File: config.mk
export PLATFORM = ihp-sg13g2
export DESIGN_NAME = rr_req_arbiter_flat
export DESIGN_NICKNAME = d
export VERILOG_FILES = /design/src/rtl/rr_req_arbiter_if.sv /design/src/rtl/rr_req_arbiter.sv /design/src/flat_wrapper.sv
export SDC_FILE = /design/constraint.sdc
export NUM_CORES = 1
export LEC_CHECK = 0
export BUFFER_PORTS_ARGS = -buffer_cell sg13g2_buf_2
export CORE_MARGIN = 24
export CORE_UTILIZATION = 55
export DETAILED_ROUTE_END_ITERATION = 10
export HOLD_SLACK_MARGIN = 0.05
export PLACE_DENSITY_LB_ADDON = 0.3
export SLEW_MARGIN = 20
export SYNTH_ARGS = -nofsm -noshare
export SYNTH_HDL_FRONTEND = slang
export SYNTH_SLANG_ARGS = --single-unit
File: constraint.sdc
create_clock -name clk -period 2.18 [get_ports clk]
set_input_delay 0.327 -clock clk [delete_from_list [all_inputs] [get_ports clk]]
set_output_delay 0.327 -clock clk [all_outputs]
set_load 0.01 [all_outputs]
File: src/rtl/rr_req_arbiter_if.sv
// rr_req_arbiter_if: request/done inputs and one-hot grant outputs of the round-robin arbiter
interface rr_req_arbiter_if;
   logic [7:0] req;
   logic       done;
   logic [7:0] grant;
   logic       grant_valid;
   logic       timeout;
   modport master (output req, done, input grant, grant_valid, timeout);
   modport slave  (input req, done, output grant, grant_valid, timeout);
endinterface

File: src/rtl/rr_req_arbiter.sv
// rr_req_arbiter: registered 8-way round-robin arbiter with hold timeout, one-hot grant
module rr_req_arbiter #(
   parameter int MAX_HOLD = 16,
   parameter int CNT_W    = 5
) (
   input logic            clk,
   input logic            rst_n,
   rr_req_arbiter_if.slave bus
);
   typedef enum logic {IDLE, GRANT} state_t;
   state_t           state;
   logic [7:0]       grant;
   logic             grant_valid;
   logic             timeout;
   logic [2:0]       ptr;
   logic [CNT_W-1:0] hold_cnt;
   logic [2:0]       g;
   logic             drop;
   logic             hold_exp;
   logic             fin;
   logic [7:0]       cand;
   logic [7:0]       win;

   // first set bit of c scanning upward from p with wrap; lowest offset wins
   function automatic logic [7:0] pick(input logic [7:0] c, input logic [2:0] p);
      logic [2:0] k;
      pick = '0;
      for (int i = 7; i >= 0; i--) begin
         k = p + 3'(i);
         if (c[k]) begin
            pick    = '0;
            pick[k] = 1'b1;
         end
      end
   endfunction

   // index of the current grantee, decoded from the one-hot grant
   always_comb begin
      g = '0;
      for (int i = 0; i < 8; i++) if (grant[i]) g = 3'(i);
   end

   // end-of-grant conditions and the back-to-back successor
   always_comb begin
      drop     = ~|(bus.req & grant);
      hold_exp = (MAX_HOLD != 0) && (hold_cnt == CNT_W'(MAX_HOLD - 1));
      fin      = bus.done | drop | hold_exp;
      cand     = bus.req & ~grant;
      win      = pick(cand, g + 3'd1);
   end

   // arbitration FSM; all outputs registered so grant only moves at edges
   always_ff @(posedge clk or negedge rst_n) begin
      if (!rst_n) begin
         state       <= IDLE;
         grant       <= '0;
         grant_valid <= 1'b0;
         timeout     <= 1'b0;
         ptr         <= '0;
         hold_cnt    <= '0;
      end else begin
         timeout <= 1'b0;
         if (state == IDLE) begin
            if (|bus.req) begin
               grant       <= pick(bus.req, ptr);
               grant_valid <= 1'b1;
               hold_cnt    <= '0;
               state       <= GRANT;
            end
         end else if (fin) begin
            ptr      <= g + 3'd1;
            hold_cnt <= '0;
            timeout  <= hold_exp & ~bus.done & ~drop;
            if (|cand) begin
               grant <= win;
            end else begin
               grant       <= '0;
               grant_valid <= 1'b0;
               state       <= IDLE;
            end
         end else begin
            hold_cnt <= hold_cnt + CNT_W'(1);
         end
      end
   end

   assign bus.grant       = grant;
   assign bus.grant_valid = grant_valid;
   assign bus.timeout     = timeout;
endmodule

File: src/flat_wrapper.sv
// flat-port wrapper written by rule: the top's interface ports become plain ports
module rr_req_arbiter_flat 
#(
   parameter int MAX_HOLD = 16,
   parameter int CNT_W    = 5
)
  (clk, rst_n, bus_req, bus_done, bus_grant, bus_grant_valid, bus_timeout);
  rr_req_arbiter_if bus_i ();
  input logic clk;
  input logic rst_n;
  input wire logic [$bits(bus_i.req)-1:0] bus_req;
  input wire logic [$bits(bus_i.done)-1:0] bus_done;
  output wire logic [$bits(bus_i.grant)-1:0] bus_grant;
  output wire logic [$bits(bus_i.grant_valid)-1:0] bus_grant_valid;
  output wire logic [$bits(bus_i.timeout)-1:0] bus_timeout;
  assign bus_i.req = bus_req;
  assign bus_i.done = bus_done;
  assign bus_grant = bus_i.grant;
  assign bus_grant_valid = bus_i.grant_valid;
  assign bus_timeout = bus_i.timeout;
  rr_req_arbiter #(.MAX_HOLD(MAX_HOLD), .CNT_W(CNT_W)) u_core (.clk(clk), .rst_n(rst_n), .bus(bus_i));
endmodule
==> results of run 1 <==
-- area by class of cell --
type | instances | area, um2
Sequential cell | 19 | 931
Multi-Input combinational cell | 433 | 4600
Fill cell | 654 | 4350
Timing Repair Buffer | 90 | 720
Inverter | 17 | 96.2
Clock inverter | 1 | 5.44
Clock buffer | 5 | 72.6
-- final timing paths --
kind                                                      start                               to  slack (ns)  depth (start not counted)
worst min register to register   u_core.hold_cnt[4]$_DFFE_PN0P_     u_core.bus.timeout$_DFF_PN0_        0.28                          1
worst max-delay path            u_core.bus.grant[5]$_DFFE_PN0P_  u_core.bus.grant[3]$_DFFE_PN0P_        0.09                         11
max in group asynchronous                                 rst_n   u_core.hold_cnt[2]$_DFFE_PN0P_        1.50                          2
min in group asynchronous                                 rst_n  u_core.bus.grant[0]$_DFFE_PN0P_        0.38                          1
worst min-delay path             u_core.hold_cnt[4]$_DFFE_PN0P_     u_core.bus.timeout$_DFF_PN0_        0.28                          1
worst max register to register  u_core.bus.grant[5]$_DFFE_PN0P_  u_core.bus.grant[3]$_DFFE_PN0P_        0.09                         11
-- logic make-up after synthesis --
kind of cell	Yosys count
simple gates	245
compound gates	152
buf+inv	72
mux	33
flops	19
xor+xnor	3
-- sequential cells by signal, indices dropped and copies added (netlist names) --
register                count
u_core.hold_cnt             5
u_core.bus.timeout          1
u_core.bus.grant            8
u_core.state                1
u_core.bus.grant_valid      1
u_core.ptr                  3
-- metrics by stage --
| stage | utilization, % | std cells |
|---|---|---|
| 3_3_place_gp | 58.5 | 555 |
| 5_1_grt | 59.6 | 565 |
| 4_1_cts | 59.2 | 561 |
| 3_5_place_dp | 58.5 | 555 |
| 6_report | 59.6 | 565 |
| 2_1_floorplan | - | 524 |
-- layer usage --
layer	part of all wire [%]	vias up	track usage, %
Metal3	41	422	13.8
Metal5	0.45	-	0
Metal4	14	19	0.767
Metal1	-	2003	-
Metal2	45	2096	24.8
-- cell usage after synthesis --
library cell | n | area [um2]
o21ai_1 | 50 | 454
nand2_1 | 52 | 377
nor2_1 | 56 | 406
buf_16 | 1 | 45.4
xnor2_1 | 3 | 43.5
and4_1 | 2 | 29.0
and2_1 | 12 | 109
buf_2 | 20 | 181
nor4_1 | 10 | 109
a21oi_2 | 2 | 29.0
inv_2 | 2 | 14.5
a221oi_1 | 32 | 464
or2_1 | 11 | 99.8
or3_1 | 1 | 12.7
nand2b_2 | 1 | 14.5
inv_1 | 15 | 81.6
mux2_1 | 26 | 472
nand3b_1 | 3 | 38.1
nor2b_1 | 13 | 118
a21o_1 | 19 | 241
buf_4 | 4 | 58.1
a21oi_1 | 29 | 263
nand3_1 | 26 | 236
nor4_2 | 1 | 21.8
buf_1 | 28 | 203
nand2b_1 | 14 | 127
buf_8 | 2 | 47.2
dfrbpq_1 | 19 | 931
nor3_1 | 20 | 181
nor2_2 | 4 | 43.5
or2_2 | 1 | 10.9
a22oi_1 | 20 | 217
mux2_2 | 1 | 20.0
mux4_1 | 6 | 229
and3_2 | 1 | 12.7
and3_1 | 3 | 38.1
nor2b_2 | 1 | 12.7
nand4_1 | 6 | 65.3
nor3_2 | 1 | 16.3
nand2_2 | 2 | 21.8
or4_1 | 4 | 58.1
-- placed cells by master (no fill, tap or decap), types with 3 or more instances in the layout --
master    instances
and3_1            3
a22oi_1          20
mux4_1            6
a21o_1           19
dfrbpq_1         19
nor4_1           10
nand2b_1         14
a221oi_1         32
nor2_2            5
a21oi_1          29
or2_1            11
inv_1            16
o21ai_1          50
mux2_1           26
buf_4             6
nor2b_1          13
xnor2_1           3
nor3_1           19
and2_1           12
nand4_1           6
nand3b_1          3
buf_1            64
buf_2            24
nor2_1           55
or4_1             4
nand3_1          26
nand2_1          52
-- what timing repair did --
action | 4_1_cts | 5_1_grt
setup buffers | 0 | 4
setup endpoints to repair | 0 | 5
gates resized for setup | 0 | 5
-- critical path: stages, from the launching register on --
cell	delay [ns]
dfrbpq_1	0.28
nor2_2	0.11
a221oi_1	0.24
buf_2	0.17
nor2_2	0.06
mux4_1	0.26
mux2_1	0.13
buf_1	0.17
nand2_1	0.12
a221oi_1	0.13
a221oi_1	0.12
nor4_1	0.16
==> summary.txt, run 1 <==
Finish
  – Share of cells above drive strength 1: around 8.8%
  – NumNets Final: roughly 580
  – Post-layout instance area: ~6400 um2
  – Area growth from synthesis to layout: 4.45%
  – N_diodes: 0

Worst setup path
  – Crit path kind: reg -> reg
  – CP endpoint kind: register
  – WP data required: roughly 2.2 ns
  – CP startpoint kind: register
  – Worst-path maximum fanout: 8
  – Critical Path AT: 2.15 ns

Placed design
  – Placed Instance Area: between 6000 and 7000 um2
  – RD Place Congestion: around 0.56
  – Setup WS pre-CTS: between 0.02 and 0.025 ns
  – Hpwl dp: 13,800 um
  – # port buffers: 20

Yosys
  – Gate Count Post-Synth: approximately 520
  – Compound-cell area share of the yosys netlist: between 20% and 30%
  – Mux share of post-synthesis cell area: about an eighth
  – Synthesis Warnings: 1
  – Seq/Total Area, Yosys: 15.1%
  – Simple-gate share of the synthesized area: between 30% and 40%
  – Post-synth cell types: roughly 40
  – Mapped cell area: 6150 um2
  – Main combinational cell family by area after synthesis: simple AND/OR/NAND/NOR gates
  – Synth Net Count: approximately 540
  – Xor-xnor portion of the synthesized cell area: less than 1%
  – Syn_area_per_cell: roughly 12 um2
  – Yosys reg bits: 19

Global routing
  – Total GRT Usage: under 10%
  – Number of global-route vias before repair: between 4,000 and 5,000
  – Initial antenna violation count: 0
  – Pin count of the biggest net entering global routing: 9
  – Wire length of the first global-routing pass: between 20,000 and 30,000 um
  – Grt ovf: 0

Die
  – Initial Util: a little under three fifths
  – Core Area: about 11,000 um2
  – # IOs: 21
  – Tapcells inserted: 0
  – Die area: between 20,000 and 25,000 um2
  – Die width: approximately 150 um
  – Rows: 27
  – Die Ht: about 150 um

Route
  – First-pass iteration count of the detailed router: 7
  – Vias per std cell: approximately 8.0
  – DRT Metal2 WL: just under 8000 um
  – DR vias: approximately 4,500
  – Metal3 Wirelength: around 7100 um
  – Mean routed wirelength per cell: ~30 um
  – Antenna Nets Post-Route: 0
  – # DRC: 0
  – Routed WL: around 17,000 um
  – Iter 0 DRT Violations: 667
  – WL Metal4: 2330 um

Min path
  – Hold Path Class: reg -> reg

STA
  – Setup total negative slack: 0 ns
  – Max-fanout violation count: 0
  – # setup viols final: 0
  – Slew HR: between 80 and 90%
  – Setup ws final: 0.0868 ns
  – Setup Skew: ~0.0052 ns
  – Max Fclk: approximately 480 MHz
  – Least-Margin Pin Slew: ~0.35 ns
  – Fin. max-slew vios: 0
  – Period Utilization, post-route: ~96%
  – Final hold slack: 0.279 ns
  – Final critical-path required period: ~2.1 ns
  – Final Hold Fails: 0
  – RSZ-0062 raised after global routing: yes

Clock network
  – CTS tree: built
  – Worst-path clk slew: approximately 0.040 ns
  – Clock Latency Late Sink: around 0.19 ns
  – Clock tree buffer depth: 2
  – Post-CTS Hold Fix Bufs: 0
  – CTS H-tree depth: 2
  – Clk root buf: buf_4
  – TritonCTS Sinks: 19
  – Num CTS Buffers: 5

Outcome
  – Status: complete, no violations

Job
  – Max-cap violations: 0
Power of run 1 is not shown: default switching activity piles up to over one toggle a cycle in this logic, so the estimate is an artifact.
==> run 2, diff against run 1 <==
--- a/config.mk
+++ b/config.mk
@@ -11,6 +11,7 @@
 export DETAILED_ROUTE_END_ITERATION = 10
 export HOLD_SLACK_MARGIN = 0.05
 export PLACE_DENSITY_LB_ADDON = 0.3
+export RECOVER_POWER = 50
 export SLEW_MARGIN = 20
 export SYNTH_ARGS = -nofsm -noshare
 export SYNTH_HDL_FRONTEND = slang
==> run 2 against run 1 <==
Net effect:
- sequential cell count unchanged
- critical path depth unchanged
- hold slack about the same
- fmax is 0.50% higher
- critical endpoint unchanged
- highest routed layer unchanged
==> summary.txt, run 2 (same netlist as run 1, synthesis figures left out) <==
Outcome
  – Status: complete, no violations (unchanged)

Die
  – # IOs: 21 (unchanged)
  – Core Area: 10,800 um2 (unchanged)
  – Die Ht: 154 um (unchanged)
  – Tapcells inserted: 0 (unchanged)
  – Die area: 23,600 um2 (unchanged)
  – Initial Util: 57.1% (unchanged)
  – Rows: 27 (unchanged)
  – Die width: 154 um (unchanged)

Min path
  – Hold Path Class: reg -> reg (unchanged)

STA
  – Setup ws final: 0.0972 ns (was 0.0868 ns)
  – RSZ-0062 raised after global routing: yes (unchanged)
  – Final critical-path required period: 2.08 ns (was 2.09 ns)
  – Setup Skew: 0.00536 ns (was 0.00517 ns)
  – Final hold slack: 0.279 ns (about the same)
  – # setup viols final: 0 (unchanged)
  – Fin. max-slew vios: 0 (unchanged)
  – Final Hold Fails: 0 (unchanged)
  – Max-fanout violation count: 0 (unchanged)
  – Least-Margin Pin Slew: 0.355 ns (was 0.354 ns)
  – Setup total negative slack: 0 ns (unchanged)
  – Period Utilization, post-route: 95.5% (was 96.0%)
  – Max Fclk: 480 MHz (was 478 MHz)
  – Slew HR: 85.8% (was 85.9%)

Finish
  – Top flop regs: u_core.bus.grant x8, u_core.hold_cnt x5, u_core.ptr x3 (unchanged)
  – Register area: 931 um2 (unchanged)
  – Biggest register: u_core.bus.grant (unchanged)
  – Area growth from synthesis to layout: 4.33% (was 4.45%)
  – N_diodes: 0 (unchanged)
  – NumNets Final: 577 (unchanged)
  – Share of cells above drive strength 1: 8.14% (was 8.85%)
  – Layout fillers: 657 (was 654)
  – Highest-count cells in the layout ignoring fill and taps: buf_1 (68), nor2_1 (55), nand2_1 (52) (was buf_1 (64), nor2_1 (55), nand2_1 (52))
  – Multi-input gate area: 4600 um2 (unchanged)
  – Commonest non-fill, non-tap cell in the layout: buf_1 (unchanged)
  – Final cell count without fillers: 565 (unchanged)
  – Max reg flops: 8 (unchanged)

Route
  – # DRC: 0 (unchanged)
  – First-pass iteration count of the detailed router: 5 (was 7)
  – Antenna Nets Post-Route: 0 (unchanged)
  – DR vias: 4,578 (was 4,540)
  – Iter 0 DRT Violations: 651 (was 667)
  – Mean routed wirelength per cell: 30.5 um (was 30.4 um)
  – Routed WL: 17,200 um (about the same)
  – Vias per std cell: 8.10 (was 8.04)

Placed design
  – Setup WS pre-CTS: 0.0228 ns (unchanged)
  – # port buffers: 20 (unchanged)
  – Placed insts: 555 (unchanged)
  – RD Place Congestion: 0.562 (unchanged)
  – Hpwl dp: 13,800 um (unchanged)

Clock network
  – Clk root buf: buf_4 (unchanged)
  – TritonCTS Sinks: 19 (unchanged)
  – CTS H-tree depth: 2 (unchanged)
  – Worst-path clk slew: 0.04 ns (about the same)
  – Clock Latency Late Sink: 0.19 ns (about the same)
  – CTS tree: built (unchanged)
  – Clock tree buffer depth: 2 (unchanged)
  – Num CTS Buffers: 5 (unchanged)

Global routing
  – Pin count of the biggest net entering global routing: 9 (unchanged)
  – Wire length of the first global-routing pass: 26,600 um (unchanged)
  – Initial antenna violation count: 0 (unchanged)
  – Grt ovf: 0 (unchanged)
  – Total GRT Usage: 9.49% (unchanged)
  – Number of global-route vias before repair: 4,105 (unchanged)

Worst setup path
  – Worst-path maximum fanout: 8 (unchanged)
  – Critical Path AT: 2.13 ns (was 2.15 ns)
  – WP data required: 2.23 ns (about the same)
  – CP startpoint kind: register (unchanged)
  – CP endpoint kind: register (unchanged)
  – Crit path kind: reg -> reg (unchanged)

Job
  – Max-cap violations: 0 (unchanged)
-- run 2: changes by cell type in the layout (fill, tap and decap cells not counted) --
cell   delta
buf_1     +4
buf_2     -4
-- run 2: final cells by class --
| type | count | share of cell area (%) |
|---|---|---|
| flip-flops and latches | 19 | 14.5 |
| clock buffers | 5 | 1.13 |
| clock inverters | 1 | 0.0848 |
| multi-input cells | 433 | 71.7 |
| inverters | 17 | 1.50 |
| repair buffers | 90 | 11.1 |
-- run 2: stage by stage --
| stage | util (%) | instance area (um2) |
|---|---|---|
| after global routing | 59.6 | 6420 |
| after global placement | 58.5 | 6310 |
| final | 59.6 | 6420 |
| after CTS | 59.2 | 6380 |
| after floorplan | - | 6150 |
| after detailed placement | 58.5 | 6310 |
-- run 2: what timing repair did --
item | in CTS | in global routing
setup buffers | 0 | 4
hold buffers | 0 | 0
gates resized for setup | 0 | 5
hold endpoints to repair | 0 | 0
setup endpoints to repair | 0 | 5
-- run 2: path summary, 6_finish.rpt --
kind | slack, ns | start | depth (start not counted) | to
worst max-delay path | 0.1 | u_core.bus.grant[5]$_DFFE_PN0P_ | 11 | u_core.bus.grant[3]$_DFFE_PN0P_
worst min-delay path | 0.28 | u_core.hold_cnt[4]$_DFFE_PN0P_ | 1 | u_core.bus.timeout$_DFF_PN0_
worst max register to register | 0.1 | u_core.bus.grant[5]$_DFFE_PN0P_ | 11 | u_core.bus.grant[3]$_DFFE_PN0P_
worst min register to register | 0.28 | u_core.hold_cnt[4]$_DFFE_PN0P_ | 1 | u_core.bus.timeout$_DFF_PN0_
max in group asynchronous | 1.42 | rst_n | 2 | u_core.hold_cnt[2]$_DFFE_PN0P_
min in group asynchronous | 0.47 | rst_n | 1 | u_core.bus.grant[2]$_DFFE_PN0P_
-- run 2: routing by layer --
metal	share of wire [%]	track usage [%]	up-vias	wire, um
Metal5	0.30	0	-	52
Metal4	15	0.767	12	2540
Metal3	42	13.8	437	7140
Metal2	43	24.8	2128	7480
Metal1	-	-	2001	-
-- run 2: critical path, stage by stage, from the launching register on --
cell and delay [ns]:
dfrbpq_1 0.27, nor2_2 0.10, a221oi_1 0.24, buf_2 0.17, nor2_2 0.07, mux4_1 0.26
mux2_1 0.13, buf_1 0.16, nand2_1 0.13, a221oi_1 0.13, a221oi_1 0.12, nor4_1 0.16
Power of run 2 is left out for the same reason.
==> run 3, diff against run 2 <==
--- a/config.mk
+++ b/config.mk
@@ -6,8 +6,8 @@
 export NUM_CORES = 1
 export LEC_CHECK = 0
 export BUFFER_PORTS_ARGS = -buffer_cell sg13g2_buf_2
-export CORE_MARGIN = 24
 export CORE_UTILIZATION = 55
+export CTS_BUF_LIST = sg13g2_buf_8
 export DETAILED_ROUTE_END_ITERATION = 10
 export HOLD_SLACK_MARGIN = 0.05
 export PLACE_DENSITY_LB_ADDON = 0.3
==> run 3 against run 2 <==
Net effect:
- core utilization decreased by 0.35 points
- cell count is 2.1% lower
- critical path depth shrank 1
- highest routed layer unchanged
==> summary.txt, run 3 (same netlist as run 1, synthesis figures left out) <==
Route
  – First-pass iteration count of the detailed router: 4 (was 5)
  – DRT Metal2 WL: 7310 um (was 7480 um)
  – DR vias: 4,369 (was 4,578)
  – Vias per std cell: 7.90 (was 8.10)
  – Mean routed wirelength per cell: 29.5 um (was 30.5 um)
  – Routed WL: 16,300 um (was 17,200 um)
  – Antenna Nets Post-Route: 0 (unchanged)
  – WL Metal4: 2210 um (was 2540 um)
  – # DRC: 0 (unchanged)
  – Metal3 Wirelength: 6790 um (was 7140 um)
  – Iter 0 DRT Violations: 589 (was 651)

Die
  – Die area: 19,800 um2 (was 23,600 um2)
  – Tapcells inserted: 0 (unchanged)
  – # IOs: 21 (unchanged)
  – Initial Util: 57.4% (was 57.1%)
  – Rows: 27 (unchanged)
  – Die width: 141 um (was 154 um)
  – Die Ht: 141 um (was 154 um)
  – Core Area: 10,700 um2 (was 10,800 um2)

Worst setup path
  – Crit path kind: reg -> reg (unchanged)
  – CP endpoint kind: register (unchanged)
  – Critical Path AT: 2.04 ns (was 2.13 ns)
  – WP data required: 2.18 ns (was 2.23 ns)
  – Worst-path maximum fanout: 8 (unchanged)
  – CP startpoint kind: register (unchanged)

Global routing
  – GRT busiest layer: Metal2 (unchanged)
  – Wire length of the first global-routing pass: 26,300 um (was 26,600 um)
  – Pin count of the biggest net entering global routing: 9 (unchanged)
  – Grt Metal4 use: 1.22% (was 0.767%)
  – Grt ovf: 0 (unchanged)
  – GR Layer Usage Metal3: 16.2% (was 13.8%)
  – Number of global-route vias before repair: 4,103 (was 4,105)
  – Metal2 Usage GRT: 29.8% (was 24.8%)
  – Total GRT Usage: 11.4% (was 9.49%)
  – Initial antenna violation count: 0 (unchanged)

Finish
  – Commonest non-fill, non-tap cell in the layout: buf_1 (unchanged)
  – Highest-count cells in the layout ignoring fill and taps: buf_1 (61), nor2_1 (56), nand2_1 (52) (was buf_1 (68), nor2_1 (55), nand2_1 (52))
  – Area growth from synthesis to layout: 3.24% (was 4.33%)
  – Final cell count without fillers: 553 (was 565)
  – Max reg flops: 8 (unchanged)
  – N_diodes: 0 (unchanged)
  – Biggest register: u_core.bus.grant (unchanged)
  – Share of cells above drive strength 1: 7.05% (was 8.14%)
  – NumNets Final: 565 (was 577)
  – Top flop regs: u_core.bus.grant x8, u_core.hold_cnt x5, u_core.ptr x3 (unchanged)
  – Post-layout instance area: 6350 um2 (was 6420 um2)

Clock network
  – CTS tree: built (unchanged)
  – Clock tree buffer depth: 2 (unchanged)
  – Worst-path clk slew: 0.03 ns (was 0.04 ns)
  – Clk root buf: buf_8 (was buf_4)
  – TritonCTS Sinks: 19 (unchanged)
  – Num CTS Buffers: 5 (unchanged)
  – CTS H-tree depth: 2 (unchanged)
  – Clock Latency Late Sink: 0.14 ns (was 0.19 ns)

STA
  – Final Hold Fails: 0 (unchanged)
  – Least-Margin Pin Slew: 0.342 ns (was 0.355 ns)
  – # setup viols final: 0 (unchanged)
  – Max-fanout violation count: 0 (unchanged)
  – Max Fclk: 491 MHz (was 480 MHz)
  – Setup Skew: 0.00449 ns (was 0.00536 ns)
  – Setup total negative slack: 0 ns (unchanged)
  – Slew HR: 86.4% (was 85.8%)
  – Final critical-path required period: 2.04 ns (was 2.08 ns)
  – Fin. max-slew vios: 0 (unchanged)
  – RSZ-0062 raised after global routing: no (was yes)
  – Period Utilization, post-route: 93.5% (was 95.5%)

Job
  – Max-cap violations: 0 (unchanged)

Placed design
  – # port buffers: 20 (unchanged)
  – Placed Instance Area: 6240 um2 (was 6310 um2)
  – Hpwl dp: 13,300 um (was 13,800 um)
  – Placed insts: 547 (was 555)
  – RD Place Congestion: 0.551 (was 0.562)

Outcome
  – Status: complete, no violations (unchanged)

Min path
  – Hold Path Class: reg -> reg (unchanged)
-- run 3: changes by cell type in the layout (fill, tap and decap cells not counted) --
cell / delta
buf_4: -6
nor2_2: -1
buf_8: +5
nor3_2: -1
nor2_1: +1
nor3_1: +1
buf_1: -7
buf_2: -4
-- run 3: repair_timing --
| item | 4_1_cts | 5_1_grt |
|---|---|---|
| endpoints found under the hold margin | 0 | 0 |
| hold buffers | 0 | 0 |
| endpoints found under the setup margin | 0 | 5 |
| setup buffers | 0 | 0 |
| gates resized for setup | 0 | 1 |
-- run 3: critical path: stages, from the launching register on --
cell and delay (ns):
dfrbpq_1 0.23, buf_1 0.20, nand2b_1 0.14, o21ai_1 0.14, a221oi_1 0.20, nand2b_1 0.14
nand3_1 0.21, buf_1 0.18, a221oi_1 0.23, o21ai_1 0.08, a221oi_1 0.14
-- run 3: area by class of cell --
| cell class | count | area, um2 |
|---|---|---|
| clock buffers | 5 | 118 |
| clock inverters | 1 | 5.44 |
| fillers | 647 | 4370 |
| inverters | 17 | 96.2 |
| multi-input cells | 433 | 4590 |
| flip-flops and latches | 19 | 931 |
| repair buffers | 78 | 611 |
-- run 3: layer usage --
layer	share of wire, %	vias up
Metal5	0.031	-
Metal1	-	1981
Metal3	42	361
Metal4	14	4
Metal2	45	2023
-- run 3: per-stage QoR --
| step | setup WS [ns] | hold slack [ns] | util (%) |
|---|---|---|---|
| 2_1_floorplan | 0.431 | 0.249 | - |
| 3_3_place_gp | 0.199 | 0.266 | 58.2 |
| 3_5_place_dp | 0.175 | 0.272 | 58.2 |
| 4_1_cts | 0.150 | 0.274 | 59.3 |
| 5_1_grt | 0.0135 | 0.299 | 59.2 |
| 6_report | 0.142 | 0.278 | 59.2 |
-- run 3: final timing paths --
path                            cells after the start                              end                       startpoint  slack (ns)
max in group asynchronous                           2           u_core.state$_DFF_PN0_                            rst_n        1.36
worst max register to register                     10  u_core.bus.grant[4]$_DFFE_PN0P_  u_core.bus.grant[4]$_DFFE_PN0P_        0.14
worst max-delay path                               10  u_core.bus.grant[4]$_DFFE_PN0P_  u_core.bus.grant[4]$_DFFE_PN0P_        0.14
worst min register to register                      1     u_core.bus.timeout$_DFF_PN0_   u_core.hold_cnt[4]$_DFFE_PN0P_        0.28
min in group asynchronous                           1        u_core.ptr[1]$_DFFE_PN0P_                            rst_n        0.53
worst min-delay path                                1     u_core.bus.timeout$_DFF_PN0_   u_core.hold_cnt[4]$_DFFE_PN0P_        0.28
Power of run 3 is left out for the same reason.
